**src/rtl/seqdet_pkg.sv**
```systemverilog
// Shared types and helpers for the parametrised serial pattern detector.
// SEQDET_MAX_W bounds the pattern width that len_mask can describe.
package seqdet_pkg;

    localparam int SEQDET_MAX_W = 64;

    typedef enum logic {
        UNCFG = 1'b0,
        RUN   = 1'b1
    } seqdet_state_t;

    // Mask with the low `len` bits set; callers keep the low PAT_W bits.
    function automatic logic [SEQDET_MAX_W-1:0] len_mask(input int unsigned len);
        logic [SEQDET_MAX_W-1:0] m;
        m = '0;
        for (int i = 0; i < SEQDET_MAX_W; i++) begin
            m[i] = (i < len);
        end
        return m;
    endfunction

endpackage

```
**src/rtl/seqdet_sat_cnt.sv**
```systemverilog
// Saturating up-counter; a clear in the same cycle as an increment wins.
module seqdet_sat_cnt #(
    parameter int CNT_W = 8
) (
    input  logic             clk,
    input  logic             rst,
    input  logic             inc,
    input  logic             clr,
    output logic [CNT_W-1:0] cnt
);

    logic [CNT_W-1:0] cnt_reg;

    always_ff @(posedge clk or negedge rst) begin
        if (!rst) begin
            cnt_reg <= '0;
        end else if (clr) begin
            cnt_reg <= '0;
        end else if (inc && (cnt_reg != '1)) begin
            cnt_reg <= cnt_reg + 1'b1;
        end
    end

    assign cnt = cnt_reg;

endmodule

```
**src/rtl/seq_detector_param.sv**
```systemverilog
// Serial pattern detector with a runtime-loaded pattern of 1..PAT_W bits,
// overlapping or non-overlapping detection and a saturating match counter.
module seq_detector_param
    import seqdet_pkg::*;
#(
    parameter int PAT_W = 8,
    parameter int LEN_W = $clog2(PAT_W + 1),
    parameter int CNT_W = 8
) (
    input  logic             clk,
    input  logic             rst,
    input  logic             in,
    input  logic             in_valid,
    input  logic             cfg_load,
    input  logic [PAT_W-1:0] pattern,
    input  logic [LEN_W-1:0] pat_len,
    input  logic             overlap,
    input  logic             cnt_clr,
    output logic             detctd,
    output logic [CNT_W-1:0] match_cnt,
    output logic             cfg_err,
    output logic             armed
);

    localparam logic [LEN_W-1:0] PAT_W_L = LEN_W'(PAT_W);

    seqdet_state_t state_reg, state_next;

    logic [PAT_W-1:0] pat_reg, pat_next;
    logic [LEN_W-1:0] len_reg, len_next;
    logic             ovl_reg, ovl_next;
    logic [PAT_W-1:0] hist_reg, hist_next;
    logic [LEN_W-1:0] fill_reg, fill_next;
    logic             detctd_reg, detctd_next;
    logic             cfg_err_reg, cfg_err_next;
    logic             armed_reg, armed_next;

    logic [SEQDET_MAX_W-1:0] mask_full;
    logic [PAT_W-1:0]        mask;
    logic [PAT_W-1:0]        shift_hist;
    logic [PAT_W-1:0]        bit_eq;
    logic [LEN_W-1:0]        fill_inc;
    logic                    cfg_ok;
    logic                    sampling;
    logic                    match;

    assign mask_full = len_mask(32'(len_reg));
    assign mask      = mask_full[PAT_W-1:0];

    generate
        if (PAT_W < SEQDET_MAX_W) begin : g_mask_rest
            logic unused_mask_hi;
            assign unused_mask_hi = ^mask_full[SEQDET_MAX_W-1:PAT_W];
        end
    endgenerate

    // Bits outside the active length always compare equal.
    generate
        for (genvar gi = 0; gi < PAT_W; gi++) begin : g_cmp
            assign bit_eq[gi] = ~mask[gi] | (shift_hist[gi] ~^ pat_reg[gi]);
        end
    endgenerate

    always_comb begin
        cfg_ok     = (pat_len != '0) && (pat_len <= PAT_W_L);
        shift_hist = {hist_reg[PAT_W-2:0], in};
        fill_inc   = (fill_reg == PAT_W_L) ? fill_reg : fill_reg + 1'b1;
        // A configuration load swallows any bit presented with it.
        sampling   = (state_reg == RUN) && in_valid && !cfg_load;
        match      = sampling && (fill_inc >= len_reg) && (&bit_eq);
    end

    // FSM: state register
    always_ff @(posedge clk or negedge rst) begin
        if (!rst) begin
            state_reg <= UNCFG;
        end else begin
            state_reg <= state_next;
        end
    end

    // FSM: next state
    always_comb begin
        state_next = state_reg;
        if (cfg_load) begin
            state_next = cfg_ok ? RUN : UNCFG;
        end
    end

    // FSM: outputs (registered below)
    always_comb begin
        detctd_next  = match;
        cfg_err_next = cfg_load ? !cfg_ok : cfg_err_reg;
        armed_next   = (state_next == RUN);
    end

    always_comb begin
        pat_next  = pat_reg;
        len_next  = len_reg;
        ovl_next  = ovl_reg;
        hist_next = hist_reg;
        fill_next = fill_reg;
        if (cfg_load) begin
            if (cfg_ok) begin
                pat_next  = pattern;
                len_next  = pat_len;
                ovl_next  = overlap;
                hist_next = '0;
                fill_next = '0;
            end
        end else if (match && !ovl_reg) begin
            hist_next = '0;
            fill_next = '0;
        end else if (sampling) begin
            hist_next = shift_hist;
            fill_next = fill_inc;
        end
    end

    always_ff @(posedge clk or negedge rst) begin
        if (!rst) begin
            pat_reg     <= '0;
            len_reg     <= '0;
            ovl_reg     <= 1'b0;
            hist_reg    <= '0;
            fill_reg    <= '0;
            detctd_reg  <= 1'b0;
            cfg_err_reg <= 1'b0;
            armed_reg   <= 1'b0;
        end else begin
            pat_reg     <= pat_next;
            len_reg     <= len_next;
            ovl_reg     <= ovl_next;
            hist_reg    <= hist_next;
            fill_reg    <= fill_next;
            detctd_reg  <= detctd_next;
            cfg_err_reg <= cfg_err_next;
            armed_reg   <= armed_next;
        end
    end

    seqdet_sat_cnt #(
        .CNT_W(CNT_W)
    ) u_cnt (
        .clk(clk),
        .rst(rst),
        .inc(match),
        .clr(cnt_clr),
        .cnt(match_cnt)
    );

    assign detctd  = detctd_reg;
    assign cfg_err = cfg_err_reg;
    assign armed   = armed_reg;

endmodule

```
**config.mk**
```make
export PLATFORM = asap7
export DESIGN_NAME = seq_detector_param
export DESIGN_NICKNAME = d
export VERILOG_FILES = /design/src/rtl/seqdet_pkg.sv /design/src/rtl/seqdet_sat_cnt.sv /design/src/rtl/seq_detector_param.sv
export SDC_FILE = /design/constraint.sdc
export NUM_CORES = 1
export LEC_CHECK = 0
export BUFFER_PORTS_ARGS = -buffer_cell BUFx2_ASAP7_75t_R
export CAP_MARGIN = 30
export CELL_PAD_IN_SITES_DETAIL_PLACEMENT = 0
export CELL_PAD_IN_SITES_GLOBAL_PLACEMENT = 1
export CORE_MARGIN = 1
export CORE_UTILIZATION = 29
export CORNER = TC
export DETAILED_ROUTE_END_ITERATION = 12
export GPL_ROUTABILITY_DRIVEN = 1
export MAX_ROUTING_LAYER = M5
export PLACE_DENSITY_LB_ADDON = 0.1
export SETUP_SLACK_MARGIN = 30.0
export SLEW_MARGIN = 20
export SYNTH_ARGS = -nofsm -noshare
export SYNTH_HDL_FRONTEND = slang
export SYNTH_SLANG_ARGS = --single-unit
export TNS_END_PERCENT = 50
```
**constraint.sdc**
```tcl
# times in ps, capacitances in fF
create_clock -name clk -period 330 [get_ports clk]
set_input_delay 0 -clock clk [delete_from_list [all_inputs] [get_ports clk]]
set_output_delay 0 -clock clk [all_outputs]
set_load 1 [all_outputs]
```
==> flow_metrics.tcl, run 1 <==
set metrics [dict create \
    outcome "finished, violations left" \
    violations "hold timing" \
    wl_um 583 \
    timing.final.crit_share_pct 99.1 \
    drive_gt1_share_pct 47.3 \
    synth_top_area_share_pct 47.3 \
    worstPathRequired_ps 367 \
    cellLeakagePower_uw 0.0286 \
    htree_levels 2 \
    detail-route-antenna-nets 0 \
    power_uw 334 \
    clk_latency_ps 53 \
    ys_top_cells_by_area "DFFASRHQNx1 (47%), AO21x1 (6.9%), XNOR2x2 (5.7%)" \
    drv_slew 0 \
    die_x_um 11.8 \
    initial_utilization_pct 29.5 \
    m3_length_um 291 \
    numCtsBuffers 5 \
    globalplace.congestion 0.595 \
    hold_ws_ps -3.07 \
    clock_skew_ps 4.96 \
    slowest_stage "DFFASRHQNx1" \
    avgSynthCellArea_um2 0.155 \
    ios 30 \
    clock_path_buffers 2 \
    viasPerCell 5.48 \
    syn_to_final_growth_pct 41.6 \
    min_period_ps 327 \
    crit_path_start_kind "flip-flop" \
    path_clk_slew_ps 36 \
    crit_fanout 6 \
    dpl_cell_area_um2 35.0 \
    grt_pass1_vias 2118 \
    die_y_um 11.8 \
    ys_seq_area_share_pct 47.3 \
    relSlewSlack_pct 47.9 \
    hold_violations 3 \
    setup_violations 0 \
    ctsRootBufferMaster "BUFx2" \
    vias 2132 \
    synth_seq_cells 35 \
    drv_cap 0 \
    first_iter_violations 34 \
    powerDensity_nw_per_um2 8410 \
    rows 36 \
    worst-path-buf-inv 0 \
    hold_path.class "input port to asynchronous set/reset pin" \
    nFillCells 521 \
    cp_slowest_stage_delay_ps 85 \
    synth_area_um2 28.1 \
    wl_m4_um 29 \
    clock_sinks 35 \
    synth_cell_types 34 \
    path_cells "OR3x1 -> XOR2x2 -> AO21x1 -> OA211x2 -> NAND3x2 -> AND4x1 -> AO21x2" \
    first_pass_iters 3 \
    endpoint_kind "flip-flop" \
    cp.arrival_ps 364 \
    rsz0062_at_grt "yes" \
    finalSetupTns_ps 0 \
    track_usage_pct 7.09 \
    die_area_um2 140 \
    grt_max_degree 36 \
    core_um2 95.0 \
    ir_drop_mv 2.64 \
    fin_util_pct 41.8 \
    worst_pin_slew_ps 167 \
    routedWlPerCell_um 1.50 \
    synth.yosys.warnings 1 \
    drc_errors 0 \
    grt-ovfl-total 0 \
    path_delay_family "simple AND/OR/NAND/NOR gates" \
    num_antenna_cells 0 \
    crit_type "flip-flop to flip-flop" \
    max_freq_mhz 3060 \
    portBuffers 29 \
    fin_nets 335 \
    dp_hpwl_um 424 \
    fin_area_um2 39.7 \
    yosysTopAreaCell "DFFASRHQNx1" \
    cts_tree "done" \
    wirelength_m2_um 236 \
    syn_inst 181 \
    grt_pass1_wl_um 967 \
]
## through the flow
stage               hold WS (ps)  setup slack, ps  cells
floorplan                  -21.2             12.0    215
global placement            17.0             10.3    329
detailed placement          17.3             9.94    329
CTS                         2.34             1.61    386
global route                1.60            -4.16    389
finish                     -3.07             2.91    389
## kinds of logic (layout without fill, tap and decap cells)
family	Yosys count	after routing	share of synthesized area, %
and+or+nand+nor	55	55	19.5
AOI/OAI and AO/OA	47	47	18.4
xor gates and xnor gates	16	16	9.25
buffers and inverters	27	129	5.40
other	1	35	0.156
DFF	35	35	47.3
## layout by cell type, fill, tap and decap left out, drive strengths merged, types with 3 or more instances in the layout
| cell | Yosys | routed |
|---|---|---|
| OR4 | 4 | 4 |
| DFFASRHQN | 35 | 35 |
| XNOR2 | 12 | 12 |
| XOR2 | 4 | 4 |
| AND3 | 3 | 3 |
| AO21 | 25 | 25 |
| NOR2 | 17 | 17 |
| OAI22 | 6 | 6 |
| OR3 | 7 | 7 |
| AND4 | 7 | 7 |
| OAI21 | 4 | 4 |
| INV | 21 | 22 |
| TIEHI | 1 | 35 |
| AND2 | 10 | 10 |
| BUF | 6 | 107 |
## final timing paths
check / startpoint / to / slack, ps / cells after the start
setup reg to reg: fill_reg[1] / fill_reg[2] / 3 / 7
min in group clk: in / hist_reg[0] / 5 / 4
hold / removal: rst / u_cnt.cnt[7] / -3 / 3
setup / recovery: fill_reg[1] / fill_reg[2] / 3 / 7
hold reg to reg: cfg_err / cfg_err / 57 / 1
max in group asynchronous: rst / hist_reg[0] / 289 / 3
## power breakdown
| part | leakage [uW] | internal (uW) | switching, uW |
|---|---|---|---|
| sequential | 0.00549 | 106 | 17.2 |
| clock | 0.000964 | 39.4 | 44.2 |
| combinational | 0.0222 | 71.9 | 55.2 |
## routing by layer
layer / GRT usage [%] / up-vias / part of all wire [%]
M7: - / - / 0
M5: 1.78 / 0 / 4.1
M4: 1.54 / 28 / 5.0
M3: 11.3 / 74 / 50
M1: - / 848 / -
M2: 11.8 / 1182 / 40
M6: - / 0 / 0
## worst reg2reg max path: cells and delay by family (launching register included)
| kind | cells | stage delay [ps] |
|---|---|---|
| DFF | 1 | 85 |
| xor gates and xnor gates | 1 | 29 |
| and+or+nand+nor | 3 | 109 |
| AOI/OAI and AO/OA | 3 | 87 |
## Yosys cell counts (all sizes together)
library cell	n
DFFASRHQN	35
AO21	25
INV	21
NOR2	17
XNOR2	12
AND2	10
AND4	7
OR3	7
BUF	6
OAI22	6
OAI21	4
OR4	4
XOR2	4
AND3	3
AND5	2
AO32	2
AOI21	2
NAND2	2
OA211	2
OA21	2
AO221	1
AO22	1
AO31	1
AOI211	1
NAND3	1
NOR3	1
OR2	1
TIEHI	1
## timing repair
item / 4_1_cts / 5_1_grt
hold buffers: 49 / 0
endpoints found under the setup margin: 19 / 19
pin swaps: 2 / 9
setup buffers: 0 / 3
gates resized for setup: 0 / 1
endpoints found under the hold margin: 61 / 0
## cell type report
| type | instances | area [um^2] | share of cell area (%) |
|---|---|---|---|
| flip-flops and latches | 35 | 13.3 | 33.4 |
| multi-input cells | 118 | 13.4 | 33.8 |
| clock inverters | 1 | 0.0729 | 0.183 |
| well taps | 72 | 2.10 | 5.28 |
| clock buffers | 7 | 0.744 | 1.87 |
| repair buffers | 100 | 7.67 | 19.3 |
| tie cells | 35 | 1.53 | 3.85 |
| inverters | 21 | 0.919 | 2.31 |
Power figures use the tool's default switching activity.
==> run 2, diff against run 1 <==
HOLD_SLACK_MARGIN = 5.0   (was not set)
==> run 2 against run 1 <==
Net effect:
- the flow now finishes without violations
- maximum frequency grew 0.27%
- routed wire length up 0.17%
- highest routed layer unchanged
- global-route usage hardly changed
- setup slack better by 0.87 ps
- critical path depth unchanged
- non-clock buffer count rose by 2
- critical path type unchanged
- clock power about the same
- clock-buffer cell count unchanged
==> flow_metrics.tcl, run 2 (synthesized netlist as in run 1, its figures left out) <==
set metrics [dict create \
    outcome "finished clean" \
    crit_fanout 6 \
    rsz0062_at_grt "yes" \
    worstPathRequired_ps 367 \
    worst-path-buf-inv 0 \
    crit_type "flip-flop to flip-flop" \
    dpl_cell_area_um2 35.0 \
    relSlewSlack_pct 48.3 \
    hold_violations 0 \
    drive_gt1_share_pct 47.6 \
    die_y_um 11.8 \
    wirelength_m2_um 236 \
    power_frac_comb_pct 38.2 \
    instances_no_fill 391 \
    switching_share_pct 34.9 \
    core_um2 95.0 \
    first_iter_violations 38 \
    drv_slew 0 \
    ctsRootBufferMaster "BUFx2" \
    vias 2161 \
    register_area_um2 13.3 \
    wl_um 584 \
    grt-ovfl-total 0 \
    power_uw 334 \
    fin_nets 337 \
    intPower_uw 218 \
    m3_length_um 292 \
    cp_slowest_stage_delay_ps 84 \
    cp-endpoint "fill_reg[2]" \
    min_period_ps 326 \
    dp.cells 329 \
    timing.rr.end "fill_reg[2]" \
    cts_tree "done" \
    die_x_um 11.8 \
    ir_drop_mv 2.64 \
    hold_path.class "input port to flip-flop" \
    dp_hpwl_um 424 \
    ios 30 \
    die_area_um2 140 \
    clock_skew_ps 4.82 \
    timing.final.crit_share_pct 98.9 \
    worst_pin_slew_ps 166 \
    nFillCells 523 \
    power_switching_uw 117 \
    clk_latency_ps 53 \
    path_delay_family "simple AND/OR/NAND/NOR gates" \
    max_freq_mhz 3070 \
    path_depth 7 \
    powerDensity_nw_per_um2 8390 \
    grt_pass1_vias 2124 \
    viasPerCell 5.53 \
    clkPwrFrac_pct 25.0 \
    portBuffers 29 \
    drc_errors 0 \
    setup_violations 0 \
    syn_to_final_growth_pct 42.1 \
    wl_m4_um 30 \
    grt_pass1_wl_um 968 \
    path_clk_slew_ps 36 \
    crit_path_start_kind "flip-flop" \
    globalplace.congestion 0.595 \
    cp.arrival_ps 363 \
    clock_sinks 35 \
    detail-route-antenna-nets 0 \
    routedWlPerCell_um 1.49 \
    multi_input_area_um2 13.4 \
    hold_path_depth 4 \
    r2r_setup_slack_ps 4 \
    seq_power_share_pct 36.9 \
    mostFrequentLayoutCells "BUFx2 (85), DFFASRHQNx1 (35), TIEHIx1 (35)" \
    drv_cap 0 \
    slowest_stage "DFFASRHQNx1" \
    clock_path_buffers 2 \
    htree_levels 2 \
    numCtsBuffers 5 \
    fin_area_um2 39.9 \
    path_cells "OR3x1 -> XOR2x2 -> AO21x1 -> OA211x2 -> NAND3x2 -> AND4x1 -> AO21x2" \
    initial_utilization_pct 29.5 \
    cellLeakagePower_uw 0.0287 \
    grt_max_degree 36 \
    endpoint_kind "flip-flop" \
    num_antenna_cells 0 \
    r2r_start "fill_reg[1]" \
    r2r_cells 7 \
    rows 36 \
    crit_start "fill_reg[1]" \
    track_usage_pct 7.10 \
    final_common_cell "BUFx2" \
    first_pass_iters 3 \
]
## run 2: power by group through the flow
stage / sequential, uW / clock [uW] / combinational [uW]
floorplan: 126 / 0 / 84.8
global placement: 127 / 0 / 110
detailed placement: 127 / 0 / 109
CTS: 124 / 85.9 / 125
global route: 125 / 88.5 / 134
finish: 123 / 83.6 / 128
## run 2: worst min path at each step
stage,start,end
after floorplan,rst,cfg_err
after global placement,cnt_clr,u_cnt.cnt[7]
after detailed placement,cnt_clr,u_cnt.cnt[7]
after CTS,cfg_load,state_reg
after global routing,cfg_load,state_reg
final,cfg_load,state_reg
## run 2: layout make-up
type,instances,share of cell area [%]
sequential,35,33.3
clock inverter,1,0.183
multi-input combinational,118,33.7
clock buffer,7,1.86
timing repair buffer,102,19.6
inverter,21,2.30
tap,72,5.27
tie,35,3.84
## run 2: routing by layer
metal	vias up	share of wire [%]	global-route usage [%]
M7	-	0	-
M6	0	0	-
M5	0	4.1	1.78
M4	28	5.1	1.54
M3	82	50	11.3
M2	1199	40	11.8
M1	852	-	-
## run 2: metrics by stage
| step | hold slack (ps) | setup slack, ps | utilization, % | TNS, ps |
|---|---|---|---|---|
| after floorplan | -21.2 | 12.0 | - | 0 |
| after global placement | 17.0 | 10.3 | 36.8 | 0 |
| after detailed placement | 17.3 | 9.94 | 36.8 | 0 |
| after CTS | 6.14 | 1.61 | 41.6 | 0 |
| after global routing | 5.13 | -4.16 | 42.0 | -6.22 |
| final | 6.85 | 3.78 | 42.0 | 0 |
## run 2: what timing repair did
| item | CTS | global route |
|---|---|---|
| setup buffers | 0 | 3 |
| endpoints found under the hold margin | 61 | 0 |
| pin swaps | 2 | 9 |
| endpoints found under the setup margin | 19 | 19 |
| gates resized for setup | 0 | 1 |
| hold buffers | 51 | 0 |
## run 2: tightest hold or removal path: stages
cell and delay (ps):
BUFx2 15, BUFx2 19, BUFx2 23, AO21x1 22
==> run 3, diff against run 2 <==
--- a/config.mk
+++ b/config.mk
@@ -7,5 +7,6 @@
 export LEC_CHECK = 0
+export ABC_AREA = 1
 export BUFFER_PORTS_ARGS = -buffer_cell BUFx2_ASAP7_75t_R
 export CAP_MARGIN = 30
-export CELL_PAD_IN_SITES_DETAIL_PLACEMENT = 0
+export CELL_PAD_IN_SITES_DETAIL_PLACEMENT = 1
 export CELL_PAD_IN_SITES_GLOBAL_PLACEMENT = 1
--- a/constraint.sdc
+++ b/constraint.sdc
@@ -4,2 +4,2 @@
 set_output_delay 0 -clock clk [all_outputs]
-set_load 1 [all_outputs]
+set_load 10 [all_outputs]
==> run 3 against run 2 <==
Net effect:
- flip-flop and latch count unchanged
- critical path depth stayed put
- first-iteration DRC count down 16%
- cell area rose by 16%
- sequential share of layout area decreased by 4.5 points
- maximum frequency is 10% higher
- global-route usage up 0.30 points
- sequential power is 7% lower
- register-to-register slack better by 31 ps
- utilization down 2.6 points
- total power grew 8.4%
- critical endpoint is now u_cnt.cnt[1]
==> flow_metrics.tcl, run 3 <==
set metrics [dict create \
    relSlewSlack_pct 49.1 \
    clock_path_buffers 2 \
    wirelength_m2_um 281 \
    fin_nets 392 \
    fin_area_um2 46.1 \
    mostFrequentLayoutCells "BUFx2 (80), DFFASRHQNx1 (35), TIEHIx1 (35)" \
    wl_m4_um 24 \
    ctsRootBufferMaster "BUFx4" \
    first_iter_violations 32 \
    intPower_uw 218 \
    globalplace.congestion 0.578 \
    grt_max_degree 36 \
    worstPathRequired_ps 372 \
    dpl_cell_area_um2 39.8 \
    yosysTopAreaCell "DFFASRHQNx1" \
    powerDensity_nw_per_um2 7860 \
    core_um2 117 \
    die_y_um 12.9 \
    num_antenna_cells 0 \
    wl_um 717 \
    drive_gt1_share_pct 38.8 \
    grt-ovfl-total 0 \
    hold_violations 0 \
    timing.final.crit_share_pct 89.6 \
    track_usage_pct 7.40 \
    rsz0062_at_grt "yes" \
    ios 30 \
    clk_latency_ps 56 \
    drv_cap 0 \
    crit_path_start_kind "flip-flop" \
    grt_pass1_vias 2575 \
    setup_violations 0 \
    drc_errors 0 \
    path_common_cell "NOR3x2" \
    portBuffers 29 \
    grt_pass1_wl_mm 1.19 \
    power_switching_uw 145 \
    synth_top_area_share_pct 38.6 \
    die_area_um2 166 \
    async_flop_share_pct 100 \
    worst_pin_slew_ps 163 \
    htree_levels 2 \
    viasPerCell 5.31 \
    routedWlPerCell_um 1.58 \
    path_cells "NOR3x2 -> XOR2x2 -> AOI21x1 -> NOR3x2 -> NAND3x2 -> OAI21x1 -> NOR2x2" \
    path_clk_slew_ps 23 \
    cp_slowest_stage_delay_ps 82 \
    rows 40 \
    synth.yosys.warnings 1 \
    crit_type "flip-flop to flip-flop" \
    cp.arrival_ps 338 \
    min_period_ps 296 \
    outcome "finished clean" \
    switching_share_pct 39.9 \
    m3_length_um 385 \
    max_freq_mhz 3380 \
    finalSetupTns_ps 0 \
    drv_slew 0 \
    synth_cell_types 27 \
    die_x_um 12.9 \
    ys_top_cells_by_area "DFFASRHQNx1 (39%), OAI21x1 (11%), NOR2x1 (7.9%)" \
    highest_layer "M5" \
    cellLeakagePower_uw 0.0316 \
    synth_area_um2 34.4 \
    final_common_cell "BUFx2" \
    ir_drop_mv 2.41 \
    numCtsBuffers 5 \
    clock_skew_ps 3.35 \
    clock_sinks 35 \
    power_frac_comb_pct 41.8 \
    syn_to_final_growth_pct 34.1 \
    syn_inst 245 \
    synth_ff_type "DFFASRHQNx1" \
    post-synth-top-count-cell "DFFASRHQNx1" \
    ys_seq_area_share_pct 38.6 \
    slowest_stage "DFFASRHQNx1" \
    synthTopCellsByCount "DFFASRHQNx1 (35), OAI21x1 (32), NOR2x1 (31)" \
    clkPwrFrac_pct 26.7 \
    dp_hpwl_um 516 \
    avgSynthCellArea_um2 0.140 \
    detail-route-antenna-nets 0 \
    first_pass_iters 3 \
    crit_fanout 5 \
    cts_tree "done" \
    synth_seq_cells 35 \
    endpoint_kind "flip-flop" \
    initial_utilization_pct 29.3 \
    hold_path.class "input port to asynchronous set/reset pin" \
    seq_power_share_pct 31.5 \
    vias 2409 \
]
## run 3: cell count changes in the layout (fill, tap and decap cells not counted), sizes merged, moves of 8 or more
cell / change
OAI21: +28
AOI21: +11
NOR2: +23
INV: +15
AND2: -8
NAND2: +31
AO21: -12
XNOR2: -8
## run 3: final timing paths
check                             from  slack (ps)  cells after the start           end
max in group asynchronous          rst         293                      3   hist_reg[2]
min reg2reg                    cfg_err          72                      2       cfg_err
max                        fill_reg[2]          34                      7  u_cnt.cnt[1]
min                                rst           1                      3  u_cnt.cnt[7]
max reg2reg                fill_reg[2]          34                      7  u_cnt.cnt[1]
min in group clk               cnt_clr           8                      6  u_cnt.cnt[6]
## run 3: routing by layer
metal / GRT usage [%] / vias up
M1: - / 981
M2: 11.3 / 1355
M3: 12.8 / 49
M4: 1.59 / 24
M5: 1.76 / 0
M6: - / 0
M7: - / -
## run 3: area by class of cell
type | instances | area (um^2)
clock buffers | 7 | 0.889
tie cells | 35 | 1.53
multi-input cells | 165 | 19.0
repair buffers | 95 | 7.32
flip-flops and latches | 35 | 13.3
inverters | 36 | 1.69
well taps | 80 | 2.33
fillers | 762 | 71.1
clock inverters | 1 | 0.0729
## run 3: through the flow
| step | worst slack, ps | hold slack (ps) | instances | power [uW] | util [%] |
|---|---|---|---|---|---|
| after floorplan | 42.4 | -21.2 | 279 | 222 | - |
| after detailed placement | 8.95 | 24.9 | 383 | 238 | 34.0 |
| after global routing | 22.7 | 7.00 | 454 | 379 | 39.4 |
| after CTS | 26.1 | 5.68 | 450 | 361 | 38.8 |
| final | 34.3 | 1.11 | 454 | 362 | 39.4 |
| after global placement | 6.13 | 24.5 | 383 | 238 | 34.0 |
## run 3: timing repair
item | 4_1_cts | 5_1_grt
setup buffers | 8 | 3
endpoints found under the hold margin | 61 | 0
hold buffers | 51 | 0
gates cloned | 0 | 1
gates resized for setup | 2 | 1
pin swaps | 0 | 2
setup endpoints to repair | 18 | 19
## run 3: power by group through the flow
stage	Sequential [uW]	Combinational (uW)	Clock [uW]
after global placement	123	115	0
after CTS	114	147	99.4
after global routing	115	160	104
final	114	151	96.9
after floorplan	118	104	0
after detailed placement	123	115	0
## run 3: critical path: cells and delay by family (launching register included)
kind                      cells  cell delay, ps
AOI/OAI and AO/OA             2              41
xor gates and xnor gates      1              42
DFF                           1              82
and+or+nand+nor               4             113
## run 3: cells by family (layout without fill, tap and decap cells)
group / after synthesis / in the layout / share of synthesized area, %
and+or+nand+nor: 92 / 92 / 28.7
AOI/OAI and AO/OA: 60 / 61 / 19.5
buffers and inverters: 45 / 139 / 7.42
DFF: 35 / 35 / 38.6
xor gates and xnor gates: 12 / 12 / 5.68
other: 1 / 35 / 0.127
